===== config.mk =====
export PLATFORM = asap7
export DESIGN_NAME = seq_div_flat
export DESIGN_NICKNAME = d
export VERILOG_FILES = /design/src/rtl/seq_div_if.sv /design/src/rtl/seq_div.sv /design/src/flat_wrapper.sv
export SDC_FILE = /design/constraint.sdc
export NUM_CORES = 1
export LEC_CHECK = 0
export BUFFER_PORTS_ARGS = -buffer_cell BUFx2_ASAP7_75t_R
export CELL_PAD_IN_SITES_DETAIL_PLACEMENT = 1
export CELL_PAD_IN_SITES_GLOBAL_PLACEMENT = 2
export CORE_AREA = 1.5 1.5 21.8 11.9
export CORNER = WC
export DETAILED_ROUTE_END_ITERATION = 6
export DIE_AREA = 0 0 23.3 13.4
export PLACE_DENSITY_LB_ADDON = 0.1
export SYNTH_ARGS = -nofsm -noshare
export SYNTH_HDL_FRONTEND = slang
export SYNTH_SLANG_ARGS = --single-unit

===== constraint.sdc =====
# times in ps, capacitances in fF
create_clock -name clk -period 1375 [get_ports clk]
set_clock_uncertainty 5 [all_clocks]
set_input_delay 137.5 -clock clk [delete_from_list [all_inputs] [get_ports clk]]
set_output_delay 137.5 -clock clk [all_outputs]
set_load 1 [all_outputs]

===== src/rtl/seq_div_if.sv =====
// seq_div_if: request/result bundle between the ALU control FSM (master)
// and the sequential divider (slave).
interface seq_div_if #(
  parameter int WIDTH = 16
);
  logic             start;
  logic [WIDTH-1:0] dividend;
  logic [WIDTH-1:0] divisor;
  logic             busy;
  logic             done;
  logic [WIDTH-1:0] quotient;
  logic [WIDTH-1:0] remainder;
  logic             overflow;

  modport master (
    output start, dividend, divisor,
    input  busy, done, quotient, remainder, overflow
  );

  modport slave (
    input  start, dividend, divisor,
    output busy, done, quotient, remainder, overflow
  );
endinterface


===== src/rtl/seq_div.sv =====
// seq_div: multi-cycle restoring divider, one quotient bit per clock.
// IDLE -> RUN (WIDTH iterations) -> [SIGN] -> FIN (done pulse) -> IDLE.
// Divide-by-zero skips RUN and goes straight to FIN with overflow set.
// Optional feature macro: SEQ_DIV_SIGNED_EN (two's complement operands,
// truncating division, adds the SIGN state and MIN/-1 overflow).
module seq_div #(
  parameter int WIDTH = 16
) (
  input  logic       clk,
  input  logic       reset,
  seq_div_if.slave   bus
);

  localparam int CNT_W = (WIDTH > 2) ? $clog2(WIDTH) : 1;
  localparam logic [CNT_W-1:0] CNT_LAST  = CNT_W'(WIDTH - 1);
  localparam logic [CNT_W-1:0] CNT_ZERO  = {CNT_W{1'b0}};
  localparam logic [CNT_W-1:0] CNT_ONE   = {{(CNT_W-1){1'b0}}, 1'b1};
  localparam logic [WIDTH-1:0] ZERO_W    = {WIDTH{1'b0}};
  localparam logic [WIDTH-1:0] ONES_W    = {WIDTH{1'b1}};
`ifdef SEQ_DIV_SIGNED_EN
  localparam logic [WIDTH-1:0] MIN_W     = {1'b1, {(WIDTH-1){1'b0}}};
`endif

  typedef enum logic [1:0] {
    IDLE = 2'd0,
    RUN  = 2'd1,
`ifdef SEQ_DIV_SIGNED_EN
    SIGN = 2'd2,
`endif
    FIN  = 2'd3
  } state_t;

  state_t state_r;
  state_t state_next_s;

  logic [WIDTH-1:0] rem_r;      // partial remainder (always < divisor between steps)
  logic [WIDTH-1:0] q_r;        // dividend shifting out / quotient shifting in
  logic [WIDTH-1:0] div_r;      // captured divisor (magnitude when signed)
  logic [CNT_W-1:0] cnt_r;      // iterations left, WIDTH-1 down to 0

  logic [WIDTH-1:0] quotient_r;
  logic [WIDTH-1:0] remainder_r;
  logic             overflow_r;
  logic             busy_r;
  logic             done_r;

  logic             special_s;  // start that bypasses RUN
  logic [WIDTH:0]   r_shift_s;  // WIDTH+1-bit shifted partial remainder
  logic [WIDTH:0]   r_diff_s;
  logic             r_ge_s;
  logic [WIDTH-1:0] r_next_s;
  logic [WIDTH-1:0] q_next_s;

`ifdef SEQ_DIV_SIGNED_EN
  logic neg_q_r;                // operand signs differ
  logic neg_r_r;                // dividend negative

  function automatic logic [WIDTH-1:0] mag(input logic [WIDTH-1:0] v);
    if (v[WIDTH-1]) begin
      mag = -v;
    end else begin
      mag = v;
    end
  endfunction
`endif

  // Detect starts that go directly to FIN (divide-by-zero, signed MIN/-1).
  always_comb begin
    special_s = 1'b0;
`ifdef SEQ_DIV_SIGNED_EN
    if ((bus.divisor == ZERO_W) || ((bus.dividend == MIN_W) && (bus.divisor == ONES_W))) begin
      special_s = 1'b1;
    end else begin
      special_s = 1'b0;
    end
`else
    if (bus.divisor == ZERO_W) begin
      special_s = 1'b1;
    end else begin
      special_s = 1'b0;
    end
`endif
  end

  // One restoring step: shift in the next dividend bit, subtract if it fits.
  // The borrow bit of the WIDTH+1-bit difference doubles as the compare.
  always_comb begin
    r_shift_s = {rem_r, q_r[WIDTH-1]};
    r_diff_s  = r_shift_s - {1'b0, div_r};
    r_ge_s    = ~r_diff_s[WIDTH];
    if (r_ge_s) begin
      r_next_s = r_diff_s[WIDTH-1:0];
    end else begin
      r_next_s = r_shift_s[WIDTH-1:0];
    end
    q_next_s = {q_r[WIDTH-2:0], r_ge_s};
  end

  // Next-state logic.
  always_comb begin
    state_next_s = state_r;
    case (state_r)
      IDLE: begin
        if (bus.start) begin
          if (special_s) begin
            state_next_s = FIN;
          end else begin
            state_next_s = RUN;
          end
        end else begin
          state_next_s = IDLE;
        end
      end
      RUN: begin
        if (cnt_r == CNT_ZERO) begin
`ifdef SEQ_DIV_SIGNED_EN
          state_next_s = SIGN;
`else
          state_next_s = FIN;
`endif
        end else begin
          state_next_s = RUN;
        end
      end
`ifdef SEQ_DIV_SIGNED_EN
      SIGN:    state_next_s = FIN;
`endif
      FIN:     state_next_s = IDLE;
      default: state_next_s = IDLE;
    endcase
  end

  // State register plus registered busy/done decoded from the next state.
  always_ff @(posedge clk or posedge reset) begin
    if (reset) begin
      state_r <= IDLE;
      busy_r  <= 1'b0;
      done_r  <= 1'b0;
    end else begin
      state_r <= state_next_s;
      busy_r  <= (state_next_s != IDLE);
      done_r  <= (state_next_s == FIN);
    end
  end

  // Datapath: operand capture, iteration, and result registers.
  always_ff @(posedge clk or posedge reset) begin
    if (reset) begin
      rem_r       <= ZERO_W;
      q_r         <= ZERO_W;
      div_r       <= ZERO_W;
      cnt_r       <= CNT_ZERO;
      quotient_r  <= ZERO_W;
      remainder_r <= ZERO_W;
      overflow_r  <= 1'b0;
`ifdef SEQ_DIV_SIGNED_EN
      neg_q_r     <= 1'b0;
      neg_r_r     <= 1'b0;
`endif
    end else begin
      case (state_r)
        IDLE: begin
          if (bus.start) begin
            rem_r <= ZERO_W;
            cnt_r <= CNT_LAST;
`ifdef SEQ_DIV_SIGNED_EN
            q_r     <= mag(bus.dividend);
            div_r   <= mag(bus.divisor);
            neg_q_r <= bus.dividend[WIDTH-1] ^ bus.divisor[WIDTH-1];
            neg_r_r <= bus.dividend[WIDTH-1];
`else
            q_r     <= bus.dividend;
            div_r   <= bus.divisor;
`endif
            if (bus.divisor == ZERO_W) begin
              quotient_r  <= ONES_W;
              remainder_r <= bus.dividend;
              overflow_r  <= 1'b1;
            end else if (special_s) begin
              // Only reachable with the signed option: MIN / -1.
              quotient_r  <= bus.dividend;
              remainder_r <= ZERO_W;
              overflow_r  <= 1'b1;
            end else begin
              overflow_r  <= 1'b0;
            end
          end
        end
        RUN: begin
          rem_r <= r_next_s;
          q_r   <= q_next_s;
          if (cnt_r != CNT_ZERO) begin
            cnt_r <= cnt_r - CNT_ONE;
          end else begin
`ifndef SEQ_DIV_SIGNED_EN
            quotient_r  <= q_next_s;
            remainder_r <= r_next_s;
`endif
          end
        end
`ifdef SEQ_DIV_SIGNED_EN
        SIGN: begin
          // Truncation toward zero: remainder takes the dividend's sign.
          quotient_r  <= neg_q_r ? -q_r : q_r;
          remainder_r <= neg_r_r ? -rem_r : rem_r;
        end
`endif
        default: begin
          rem_r <= rem_r;
        end
      endcase
    end
  end

  assign bus.busy      = busy_r;
  assign bus.done      = done_r;
  assign bus.quotient  = quotient_r;
  assign bus.remainder = remainder_r;
  assign bus.overflow  = overflow_r;

endmodule


===== src/flat_wrapper.sv =====
// flat-port wrapper written by rule: the top's interface ports become plain ports
module seq_div_flat 
#(
  parameter int WIDTH = 16
)
  (clk, reset, bus_start, bus_dividend, bus_divisor, bus_busy, bus_done, bus_quotient, bus_remainder, bus_overflow);
  seq_div_if #(.WIDTH(WIDTH)) bus_i ();
  input  logic clk;
  input  logic reset;
  input wire logic [$bits(bus_i.start)-1:0] bus_start;
  input wire logic [$bits(bus_i.dividend)-1:0] bus_dividend;
  input wire logic [$bits(bus_i.divisor)-1:0] bus_divisor;
  output wire logic [$bits(bus_i.busy)-1:0] bus_busy;
  output wire logic [$bits(bus_i.done)-1:0] bus_done;
  output wire logic [$bits(bus_i.quotient)-1:0] bus_quotient;
  output wire logic [$bits(bus_i.remainder)-1:0] bus_remainder;
  output wire logic [$bits(bus_i.overflow)-1:0] bus_overflow;
  assign bus_i.start = bus_start;
  assign bus_i.dividend = bus_dividend;
  assign bus_i.divisor = bus_divisor;
  assign bus_busy = bus_i.busy;
  assign bus_done = bus_i.done;
  assign bus_quotient = bus_i.quotient;
  assign bus_remainder = bus_i.remainder;
  assign bus_overflow = bus_i.overflow;
  seq_div #(.WIDTH(WIDTH)) u_core (.clk(clk), .reset(reset), .bus(bus_i));
endmodule

==> impl_results.md, run 1 <==
- Max-cap violations: 0
- Filler Cell Count: about 1300
- Most frequent cells in the layout: 87 x DFFASRHQNx1, 87 x TIEHIx1, 76 x BUFx2
- Multi-input gate area: 43.1 sq um
- 1st-pass router iterations: 4
- # resized after CTS: 0
- # diodes: 0
- Simple-gate share of the synthesized area: 21.9%
- Leak: roughly 860 nW
- Setup Crit Path Kind: register to register
- HP Class: primary input to async pin
- Area delta synth->final: 13.2%
- Status: complete, no violations
- Sequential Area: about 33 sq um
- Yosys warnings: 1
- Detail Route Antenna Nets: 0
- First-pass GRT wire length: between 3000 and 4000 microns
- Adder-Cell Fraction of Synth Area: 0.898%
- Tmin final: between 700 and 800 ps
- Cells after DPL: approximately 780
- Rows: 38
- Vias: 6002
- CP Launch Type: register
- Routed wl M3: 881 microns
- Post-Synthesis Cells: 568
- Pwr dens: 4030 mW/mm^2
- Vias in the first global route: around 5600
- Peak VDD IR: 1.05 mV
- Die Width: about 23 microns
- Post-CTS setup buffer count: 0
- RSZ-0062 raised after global routing: no
- XOR/XNOR Fraction of Synth Area: under 10%
- Hold-fix buffers, CTS: 0
- Die height: 13.4 microns
- Num CTS Buffers: 9
- H-tree levels: 3
- Slew headroom: between 20% and 30%
- Pin count of the biggest net entering global routing: 55
- CTS max path bufs: 2
- Clk slew on worst S/H paths: ~40 ps
- Main flop type after synthesis: DFFASRHQNx1
- First-iteration detailed-routing DRC count: around 170
- Worst setup EP type: register
- Final setup fails: 0
- Routability cong.: approximately 0.56
- Non-Filler Instances: 792
- Initial Util: roughly 39%
- Final cycle utilization of the critical path: 57.7%
- Clock Latency Late Sink: roughly 99 ps
- Die area: approximately 310 sq um
- CTS root buffer: BUFx4
- DR WL/cell: around 2.6 microns
- Total track usage: a little over 8%
- HPWL after DPL: about 1600 microns
- CP required: between 1000 and 1500 ps
- CTS tree: done
- Post-synthesis sequential area ratio: just over 40%
- FF+latch count, synth: 87
- Final Max Slew Viols: 0
- I/O pin count: 70
- DRC violations left: 0
- Synthesized area per cell: around 0.14 sq um
- Compound-gate portion of the synthesized area: about a quarter
- PortBufs: 69
- Synthesized area: a little over 80 sq um
- Total gr overflow: 0
- Async set-reset flop share out of synthesis: 100%
- Worst Tran Pin Value: approximately 250 ps
- M4 WL: around 140 microns
- Max Clock Freq: between 1000 and 1500 MHz
- Worst Path Arrival: 859 ps
- Core Area: 208 sq um
- Worst-path maximum fanout: 17
- Hold Vio Cnt, Final: 0
- Setup TNS: 0 ps
- Share of cells above drive strength 1: between 30 and 40%
- Largest family of logic cells by synthesized area: compound AO/OA/AOI/OAI gates
- Nets@finish: about 750
- Wl on M2: about 960 microns
- Final WL: between 2000 and 2500 microns
- Synth cell types: 40
- Clk sinks: 87
- Vias per cell: approximately 7.6
-- sequential cells by signal, indices dropped and copies added, names as in the netlist --
name,flops
u_core.rem_r,16
u_core.bus.remainder,16
u_core.bus.quotient,16
u_core.state_r,1
u_core.cnt_r,4
u_core.q_r,16
u_core.bus.overflow,1
u_core.div_r,16
u_core.bus.done,1
-- final cells by class --
cell class | instances | share of cell area [%]
flip-flops and latches | 87 | 35.9
inverters | 62 | 3.00
multi-input cells | 389 | 46.9
clock inverters | 5 | 0.428
tie cells | 87 | 4.14
well taps | 76 | 2.41
clock buffers | 10 | 1.22
repair buffers | 76 | 6.03
-- critical path, cell delays in order (launching register included) --
cell and delay [ps]:
DFFASRHQNx1 117, AND4x1 69, AND3x1 41, BUFx2 96, NOR2x1 136, AO21x2 105, BUFx2 96, INVx1 46
OA22x2 43
-- Yosys cell counts (5+ instances only) --
cell / instances / share of area [%]
AND3x1: 30 / 3.2
OR2x2: 24 / 2.6
BUFx2: 24 / 2.2
AOI21x1: 20 / 2.9
OR3x1: 18 / 1.9
AO32x1: 11 / 1.6
XNOR2x2: 16 / 3.2
AO22x1: 9 / 1.5
NAND2x1: 47 / 5.1
XOR2x2: 7 / 1.4
AOI22x1: 18 / 3.2
INVx1: 62 / 3.3
AND4x1: 12 / 1.5
OA21x2: 24 / 3.0
AO21x1: 30 / 3.2
NOR2x1: 21 / 2.3
AND2x2: 25 / 2.7
OA211x2: 20 / 2.9
AO221x1: 6 / 1.1
OR4x1: 10 / 1.3
XNOR2x1: 5 / 1.1
OA31x2: 10 / 2.7
DFFASRHQNx1: 87 / 41
-- through the flow --
| step | cell area, sq um | total power [mW] | hold slack [ps] | util [%] | worst slack (ps) |
|---|---|---|---|---|---|
| global placement | 90.4 | 0.335 | 78.1 | 43.5 | 610 |
| floorplan | 84.9 | 0.303 | 74.3 | - | 754 |
| CTS | 91.9 | 0.371 | 57.5 | 44.2 | 579 |
| finish | 91.9 | 0.370 | 61.2 | 44.2 | 581 |
| detailed placement | 90.4 | 0.337 | 77.9 | 43.5 | 585 |
| global route | 91.9 | 0.387 | 51.0 | 44.2 | 544 |
-- routing by layer --
metal	vias up	global-route usage [%]	share of wire, %
M2	3478	21.1	47
M3	288	13.8	43
M5	0	2.14	3.4
M7	-	0	0
M4	67	2.73	6.9
M6	0	0	0
M1	2169	-	-
-- where the power goes --
group	switching (mW)	internal (mW)	total [mW]
Sequential	0.0276	0.0931	0.121
Combinational	0.107	0.107	0.215
Clock	0.0212	0.0129	0.0341
-- worst paths after layout --
kind / startpoint / end / slack, ps / depth (start not counted)
max reg2reg: u_core.cnt_r[0] / u_core.bus.remainder[6] / 581 / 8
max in group asynchronous: reset / u_core.div_r[2] / 1085 / 3
min reg2reg: u_core.cnt_r[3] / u_core.cnt_r[3] / 77 / 1
min in group clk: bus_divisor[13] / u_core.div_r[13] / 62 / 2
max: u_core.cnt_r[0] / u_core.bus.remainder[6] / 581 / 8
min: reset / u_core.bus.quotient[11] / 61 / 2
-- kinds of logic (layout without fill, tap and decap cells) --
kind of cell	Yosys count	count (layout)
and+or+nand+nor	194	194
AOI/OAI and AO/OA	162	162
buffers and inverters	91	153
DFF	87	87
xor gates and xnor gates	28	28
adders and majority gates	5	5
other	1	87
(Power assumes the default switching activity.)
==> run 2, diff against run 1 <==
--- a/config.mk
+++ b/config.mk
@@ -8,10 +8,10 @@
 export BUFFER_PORTS_ARGS = -buffer_cell BUFx2_ASAP7_75t_R
 export CELL_PAD_IN_SITES_DETAIL_PLACEMENT = 1
 export CELL_PAD_IN_SITES_GLOBAL_PLACEMENT = 2
-export CORE_AREA = 1.5 1.5 21.8 11.9
+export CORE_AREA = 1.5 1.5 22.9 12.5
 export CORNER = WC
 export DETAILED_ROUTE_END_ITERATION = 6
-export DIE_AREA = 0 0 23.3 13.4
+export DIE_AREA = 0 0 24.4 14
 export PLACE_DENSITY_LB_ADDON = 0.1
 export SYNTH_ARGS = -nofsm -noshare
 export SYNTH_HDL_FRONTEND = slang
==> constraint.sdc (replaced) <==
# times in ps, capacitances in fF
create_clock -name clk -period 680 [get_ports clk]
set_clock_uncertainty 5 [all_clocks]
set_input_delay 68 -clock clk [delete_from_list [all_inputs] [get_ports clk]]
set_output_delay 68 -clock clk [all_outputs]
set_load 1 [all_outputs]
==> run 2 against run 1 <==
Clock power increased to 2.8 times the previous value. Fmax increased by 23%. Power increased by 110%. Critical path type unchanged. Global-route usage decreased by 0.28 points. First-iteration DRC count increased by 1.2%. Core utilization decreased by 3.6 points. Worst setup slack got worse by 550 ps. Sequential share of layout area decreased by 0.74 points. Clock-buffer cell count increased by 2. Sequential power increased by 100%. Flip-flop and latch count unchanged. Wire length increased by 4.8%.
==> impl_results.md, run 2 (synthesized netlist as in run 1, its figures left out) <==
- M4 Track Usage GR: 2.65% (-0.084 points)
- Reg2reg path depth: 10 (+2)
- RSZ-0062 raised after global routing: no
- CTS tree: done
- Nets@finish: 759 (+1.5%)
- Core Area: 231 sq um (+11%)
- Pre-CTS WS: 34.4 ps (-551 ps)
- Vias: 6087 (+1.4%)
- Final Worst Setup Slack: 35.4 ps (-546 ps)
- Hold Crit Start: bus_divisor[14]
- Total track usage: 7.77% (-0.28 points)
- CP required: 727 ps (-713 ps)
- Design area: 93.8 sq um (+2.1%)
- Post-CTS setup buffer count: 0 (unchanged)
- Die area: 342 sq um (+9.4%)
- CP max stage delay: 109 ps (-27 ps)
- Worst Tran Pin Value: 245 ps (-7.38 ps)
- # resized after CTS: 0 (unchanged)
- R2r setup slk: 35 ps (-546 ps)
- Pwr dens: 8350 mW/mm^2 (+110%)
- Crit path buf inv count: 1 (-2)
- M3 Use GR: 13.9% (+0.090 points)
- Die Width: 24.4 microns (+4.7%)
- Total gr overflow: 0 (unchanged)
- Combinational share of power: 56.8% (-1.3 points)
- DR WL/cell: 2.66 microns (+2.7%)
- Hold path cells: 2
- Final WL: 2150 microns (+4.8%)
- Detail Route Antenna Nets: 0 (unchanged)
- CTS max path bufs: 2 (unchanged)
- CP top delay family: adder cells
- Slowest cell on crit path: XNOR2x1
- Hold Path End: u_core.div_r[14]
- Worst setup EP type: register
- Die height: 14 microns (+4.5%)
- Initial Util: 35.1% (-3.9 points)
- DRC violations left: 0 (unchanged)
- Status: complete, no violations
- Final cycle utilization of the critical path: 94.8% (+37 points)
- Slew headroom: 23.4% (+2.3 points)
- Part of the power in the clock network: 12.1% (+2.9 points)
- Num CTS Buffers: 9 (unchanged)
- Routability cong.: 0.564 (-0.16%)
- CP Launch Type: register
- # diodes: 0 (unchanged)
- Vias in the first global route: 5716 (+2.4%)
- First-pass GRT wire length: 3280 microns (+4.5%)
- Peak VDD IR: 2.29 mV (+120%)
- M2 Track Usage GR: 19.9% (-1.2 points)
- I/O pin count: 70 (unchanged)
- Max-cap violations: 0 (unchanged)
- H-tree levels: 3 (unchanged)
- Worst Path Arrival: 692 ps (-167 ps)
- Final Max Slew Viols: 0 (unchanged)
- Rows: 40 (+5.3%)
- Max Clock Freq: 1550 MHz (+23%)
- Share of cells above drive strength 1: 34.2% (+1.1 points)
- HP Class: primary input to register
- R2r endpoint: u_core.bus.remainder[10]
- HPWL after DPL: 1620 microns (+2.5%)
- CTS root buffer: BUFx8
- Clock Latency Late Sink: 83 ps (-16 ps)
- Final setup fails: 0 (unchanged)
- Pin count of the biggest net entering global routing: 56 (+1.8%)
- Post-DP Area: 91.4 sq um (+1.1%)
- Worst flop-to-flop path startpoint: u_core.div_r[0]
- GR peak layer: M2
- Setup TNS: 0 ps (unchanged)
- Sequential power share: 31.1% (-1.6 points)
- Area delta synth->final: 15.6%
- Leak: 894 nW (+4.2%)
- Switching Fraction: 41.0% (-1.1 points)
- Levels on crit path: 10 (+2)
- Vias per cell: 7.53 (-0.59%)
- First-iteration detailed-routing DRC count: 174 (+1.2%)
- Clk sinks: 87 (unchanged)
- Clk slew on worst S/H paths: 26 ps (-14 ps)
- CP cell instances: INVx1 > AND2x2 > FAx1 > MAJx2 > MAJx2 > AOI21x1 > OA21x2 > XNOR2x1 > AND3x1 > OA31x2
- Tmin final: 645 ps (-149 ps)
- 1st-pass router iterations: 4 (unchanged)
- PortBufs: 69 (unchanged)
- Hold-fix buffers, CTS: 0 (unchanged)
- Most frequent cells in the layout: 87 x DFFASRHQNx1, 87 x TIEHIx1, 83 x BUFx2
- Worst-path maximum fanout: 19 (+2)
- Hold Vio Cnt, Final: 0 (unchanged)
- Setup Crit Path Kind: register to register
- P_sw: 0.321 mW (+110%)
- Most used cell, CP: MAJx2
- Cell-internal power: 0.461 mW (+120%)
## run 2: cell types whose count changed in the layout (fill, tap and decap cells not counted), sizes merged
cell / before / now
BUF: 86 / 99
INV: 67 / 66
## run 2: area by class of cell
class | count | area, sq um
fill | 1429 | 137
inverter | 62 | 2.76
timing repair buffer | 87 | 6.43
clock buffer | 12 | 2.13
multi-input combinational | 389 | 43.1
tie | 87 | 3.81
sequential | 87 | 33.0
clock inverter | 4 | 0.321
tap | 80 | 2.33
## run 2: power groups by stage
stage,Combinational (mW),Sequential (mW),Clock [mW]
floorplan,0.376,0.236,0
finish,0.445,0.243,0.0950
detailed placement,0.445,0.246,0
CTS,0.447,0.244,0.0967
global route,0.470,0.248,0.101
global placement,0.442,0.246,0
## run 2: per-layer routing
metal	vias to the layer above	wire, microns
M2	3522	975
M7	-	0
M6	0	0
M4	69	154
M5	0	66
M1	2194	-
M3	302	950
## run 2: worst max path at each step
stage / slack, ps / from / endpoint
after floorplan: 59 / u_core.div_r[0] / u_core.bus.remainder[13]
after global placement: 45 / u_core.div_r[0] / u_core.bus.remainder[11]
after detailed placement: 34 / u_core.div_r[0] / u_core.bus.remainder[3]
after CTS: 30 / u_core.div_r[0] / u_core.bus.remainder[11]
after global routing: 4 / u_core.div_r[0] / u_core.bus.remainder[10]
final: 35 / u_core.div_r[0] / u_core.bus.remainder[10]
## run 2: stage by stage
stage	hold WS (ps)	utilization, %	total power, mW	instances
6_report	15.9	40.6	0.784	808
5_1_grt	9.22	40.6	0.819	808
4_1_cts	12.6	40.6	0.788	808
3_5_place_dp	79.8	39.6	0.692	792
3_3_place_gp	77.6	39.6	0.688	792
2_1_floorplan	74.3	-	0.612	654
==> run 3, diff against run 2 <==
--- a/config.mk
+++ b/config.mk
@@ -13,6 +13,7 @@
 export DETAILED_ROUTE_END_ITERATION = 6
 export DIE_AREA = 0 0 24.4 14
 export PLACE_DENSITY_LB_ADDON = 0.1
+export SETUP_SLACK_MARGIN = 50.0
 export SYNTH_ARGS = -nofsm -noshare
 export SYNTH_HDL_FRONTEND = slang
 export SYNTH_SLANG_ARGS = --single-unit
==> run 3 against run 2 <==
Final area up 1.5%. Global-route usage is essentially flat. Clock-buffer cell count is the same. Core utilization is 0.60 points higher. Register-to-register slack better by 29 ps. Via count rose by 1.5%. Combinational power is 3% higher. Critical path type unchanged. Critical endpoint is now u_core.rem_r[0]. Largest cell class unchanged.
==> impl_results.md, run 3 (synthesized netlist as in run 1, its figures left out) <==
- Status: complete, no violations
- Vias per cell: 7.53 (about the same)
- Cell-internal power: 0.469 mW (+1.7%)
- Die height: 14 microns (unchanged)
- CTS max path bufs: 2 (unchanged)
- Combinational share of power: 57.6% (+0.8 points)
- Core Area: 231 sq um (unchanged)
- Switching Fraction: 41.1% (+0.089 points)
- Pwr dens: 8390 mW/mm^2 (+0.42%)
- Pin count of the biggest net entering global routing: 56 (unchanged)
- M4 WL: 173 microns (+12%)
- Final Max Slew Viols: 0 (unchanged)
- Worst setup EP type: register
- Worst-path maximum fanout: 7 (-12)
- Worst Tran Pin Value: 253 ps (+7.78 ps)
- PortBufs: 69 (unchanged)
- HPWL after DPL: 1620 microns (unchanged)
- Final setup fails: 0 (unchanged)
- Final core occ: 41.2% (+0.60 points)
- Die Width: 24.4 microns (unchanged)
- Final Worst Setup Slack: 64.7 ps (+29.3 ps)
- Area delta synth->final: 17.3%
- Hold Vio Cnt, Final: 0 (unchanged)
- CP top delay family: adder cells
- Routability cong.: 0.564 (unchanged)
- H-tree levels: 3 (unchanged)
- Most common cell after layout, fill and taps aside: BUFx2
- Routed wl M3: 971 microns (+2.2%)
- Peak VDD IR: 2.36 mV (+3.4%)
- RSZ-0062 raised after global routing: no
- P_sw: 0.328 mW (+2.1%)
- DRC violations left: 0 (unchanged)
- Leak: 917 nW (+2.6%)
- Crit path buf inv count: 2 (+1)
- Clk sinks: 87 (unchanged)
- Initial Util: 35.1% (unchanged)
- Slowest cell on crit path: DFFASRHQNx1
- CP cell instances: INVx2 > AND2x2 > FAx1 > MAJx2 > MAJx2 > AOI21x1 > OA21x2 > XNOR2x2 > BUFx6f > AND4x1 > OR3x1
- Tmin final: 615 ps (-29.3 ps)
- Max Clock Freq: 1630 MHz (+4.8%)
- First-pass GRT wire length: 3280 microns (unchanged)
- Setup Crit Path Kind: register to register
- DR WL/cell: 2.71 microns (+1.9%)
- Total gr overflow: 0 (unchanged)
- Nets@finish: 771 (+1.6%)
- Most frequent cells in the layout: 89 x BUFx2, 87 x DFFASRHQNx1, 87 x TIEHIx1
- First-iteration detailed-routing DRC count: 210 (+21%)
- CTS tree: done
- Rows: 40 (unchanged)
- Detail Route Antenna Nets: 0 (unchanged)
- Final cycle utilization of the critical path: 90.5% (-4.3 points)
- Worst Path Arrival: 665 ps (-27 ps)
- Vias: 6176 (+1.5%)
- Total track usage: 7.77% (about the same)
- Post-DP Area: 91.4 sq um (unchanged)
- Vias in the first global route: 5717 (+0.017%)
- Slew headroom: 21.0% (-2.4 points)
- 1st-pass router iterations: 4 (unchanged)
- CP max stage delay: 100 ps (-10 ps)
- Max-cap violations: 0 (unchanged)
- # diodes: 0 (unchanged)
- Part of the power in the clock network: 11.9% (-0.2 points)
- Most used cell, CP: MAJx2
- Share of cells above drive strength 1: 35.1% (+0.93 points)
- Clk slew on worst S/H paths: 26 ps (about the same)
- Die area: 342 sq um (unchanged)
- Wl on M2: 1010 microns (+3.6%)
- CP required: 730 ps (+2 ps)
- HP Class: primary input to register
- Final WL: 2220 microns (+3.4%)
- Pre-CTS WS: 34.4 ps (unchanged)
- Clock Latency Late Sink: 83 ps (about the same)
- Sequential power share: 30.6% (-0.5 points)
- CP Launch Type: register
- Design area: 95.2 sq um (+1.5%)
- CTS root buffer: BUFx8
- I/O pin count: 70 (unchanged)
- Setup TNS: 0 ps (unchanged)
- Num CTS Buffers: 9 (unchanged)
run 3: cell types whose count changed in the layout (fill, tap and decap cells not counted):
cell	previous run	this run
INVx1	61	60
BUFx2	83	89
BUFx6f	0	1
INVx2	0	1
XNOR2x2	16	18
BUFx4f	0	1
XNOR2x1	5	7
run 3: metal layers:
layer,vias to the layer above,part of all wire (%),GRT usage [%]
M1,2217,-,-
M2,3581,45,19.9
M3,309,44,13.9
M4,69,7.8,2.65
M5,0,3.0,1.83
M6,0,0,0
M7,-,0,0
run 3: layout make-up:
| class | count | area, sq um |
|---|---|---|
| Clock buffer | 12 | 2.13 |
| Clock inverter | 4 | 0.321 |
| Fill cell | 1435 | 136 |
| Inverter | 62 | 2.77 |
| Multi-Input combinational cell | 393 | 43.8 |
| Sequential cell | 87 | 33.0 |
| Tap cell | 80 | 2.33 |
| Tie cell | 87 | 3.81 |
| Timing Repair Buffer | 95 | 7.13 |
run 3: stage by stage:
step	hold slack [ps]	cells	power, mW
after floorplan	74.3	654	0.612
final	15.8	820	0.799
after global placement	77.6	792	0.688
after CTS	12.6	808	0.788
after global routing	9.22	820	0.834
after detailed placement	79.8	792	0.692
run 3: power by group through the flow:
stage	Clock, mW	Combinational [mW]	Sequential (mW)
floorplan	0	0.376	0.236
global placement	0	0.442	0.246
detailed placement	0	0.445	0.246
CTS	0.0967	0.448	0.244
global route	0.101	0.484	0.249
finish	0.0948	0.460	0.244
run 3: path summary, 6_finish.rpt:
path                            startpoint  cells past startpoint  slack (ps)                      end
hold / removal             bus_divisor[14]                      2          16         u_core.div_r[14]
hold reg to reg            u_core.cnt_r[3]                      1          79          u_core.cnt_r[3]
max in group asynchronous            reset                      3         476          u_core.div_r[3]
min in group asynchronous            reset                      2          19  u_core.bus.quotient[11]
setup reg to reg           u_core.div_r[0]                     11          65          u_core.rem_r[0]
setup / recovery           u_core.div_r[0]                     11          65          u_core.rem_r[0]
run 3: timing repair:
action | 4_1_cts | 5_1_grt
setup endpoints to repair | 19 | 27
gates cloned | 0 | 4
resized for setup | 1 | 4
pin swaps | 1 | 3
setup buffers | 0 | 8
hold buffers | 0 | 0
run 3: worst reg2reg max path, stage delays in order, from the launching register on:
cell,delay [ps]
DFFASRHQNx1,100
INVx2,26
AND2x2,36
FAx1,35
MAJx2,55
MAJx2,52
AOI21x1,29
OA21x2,69
XNOR2x2,71
BUFx6f,38
AND4x1,46
OR3x1,27
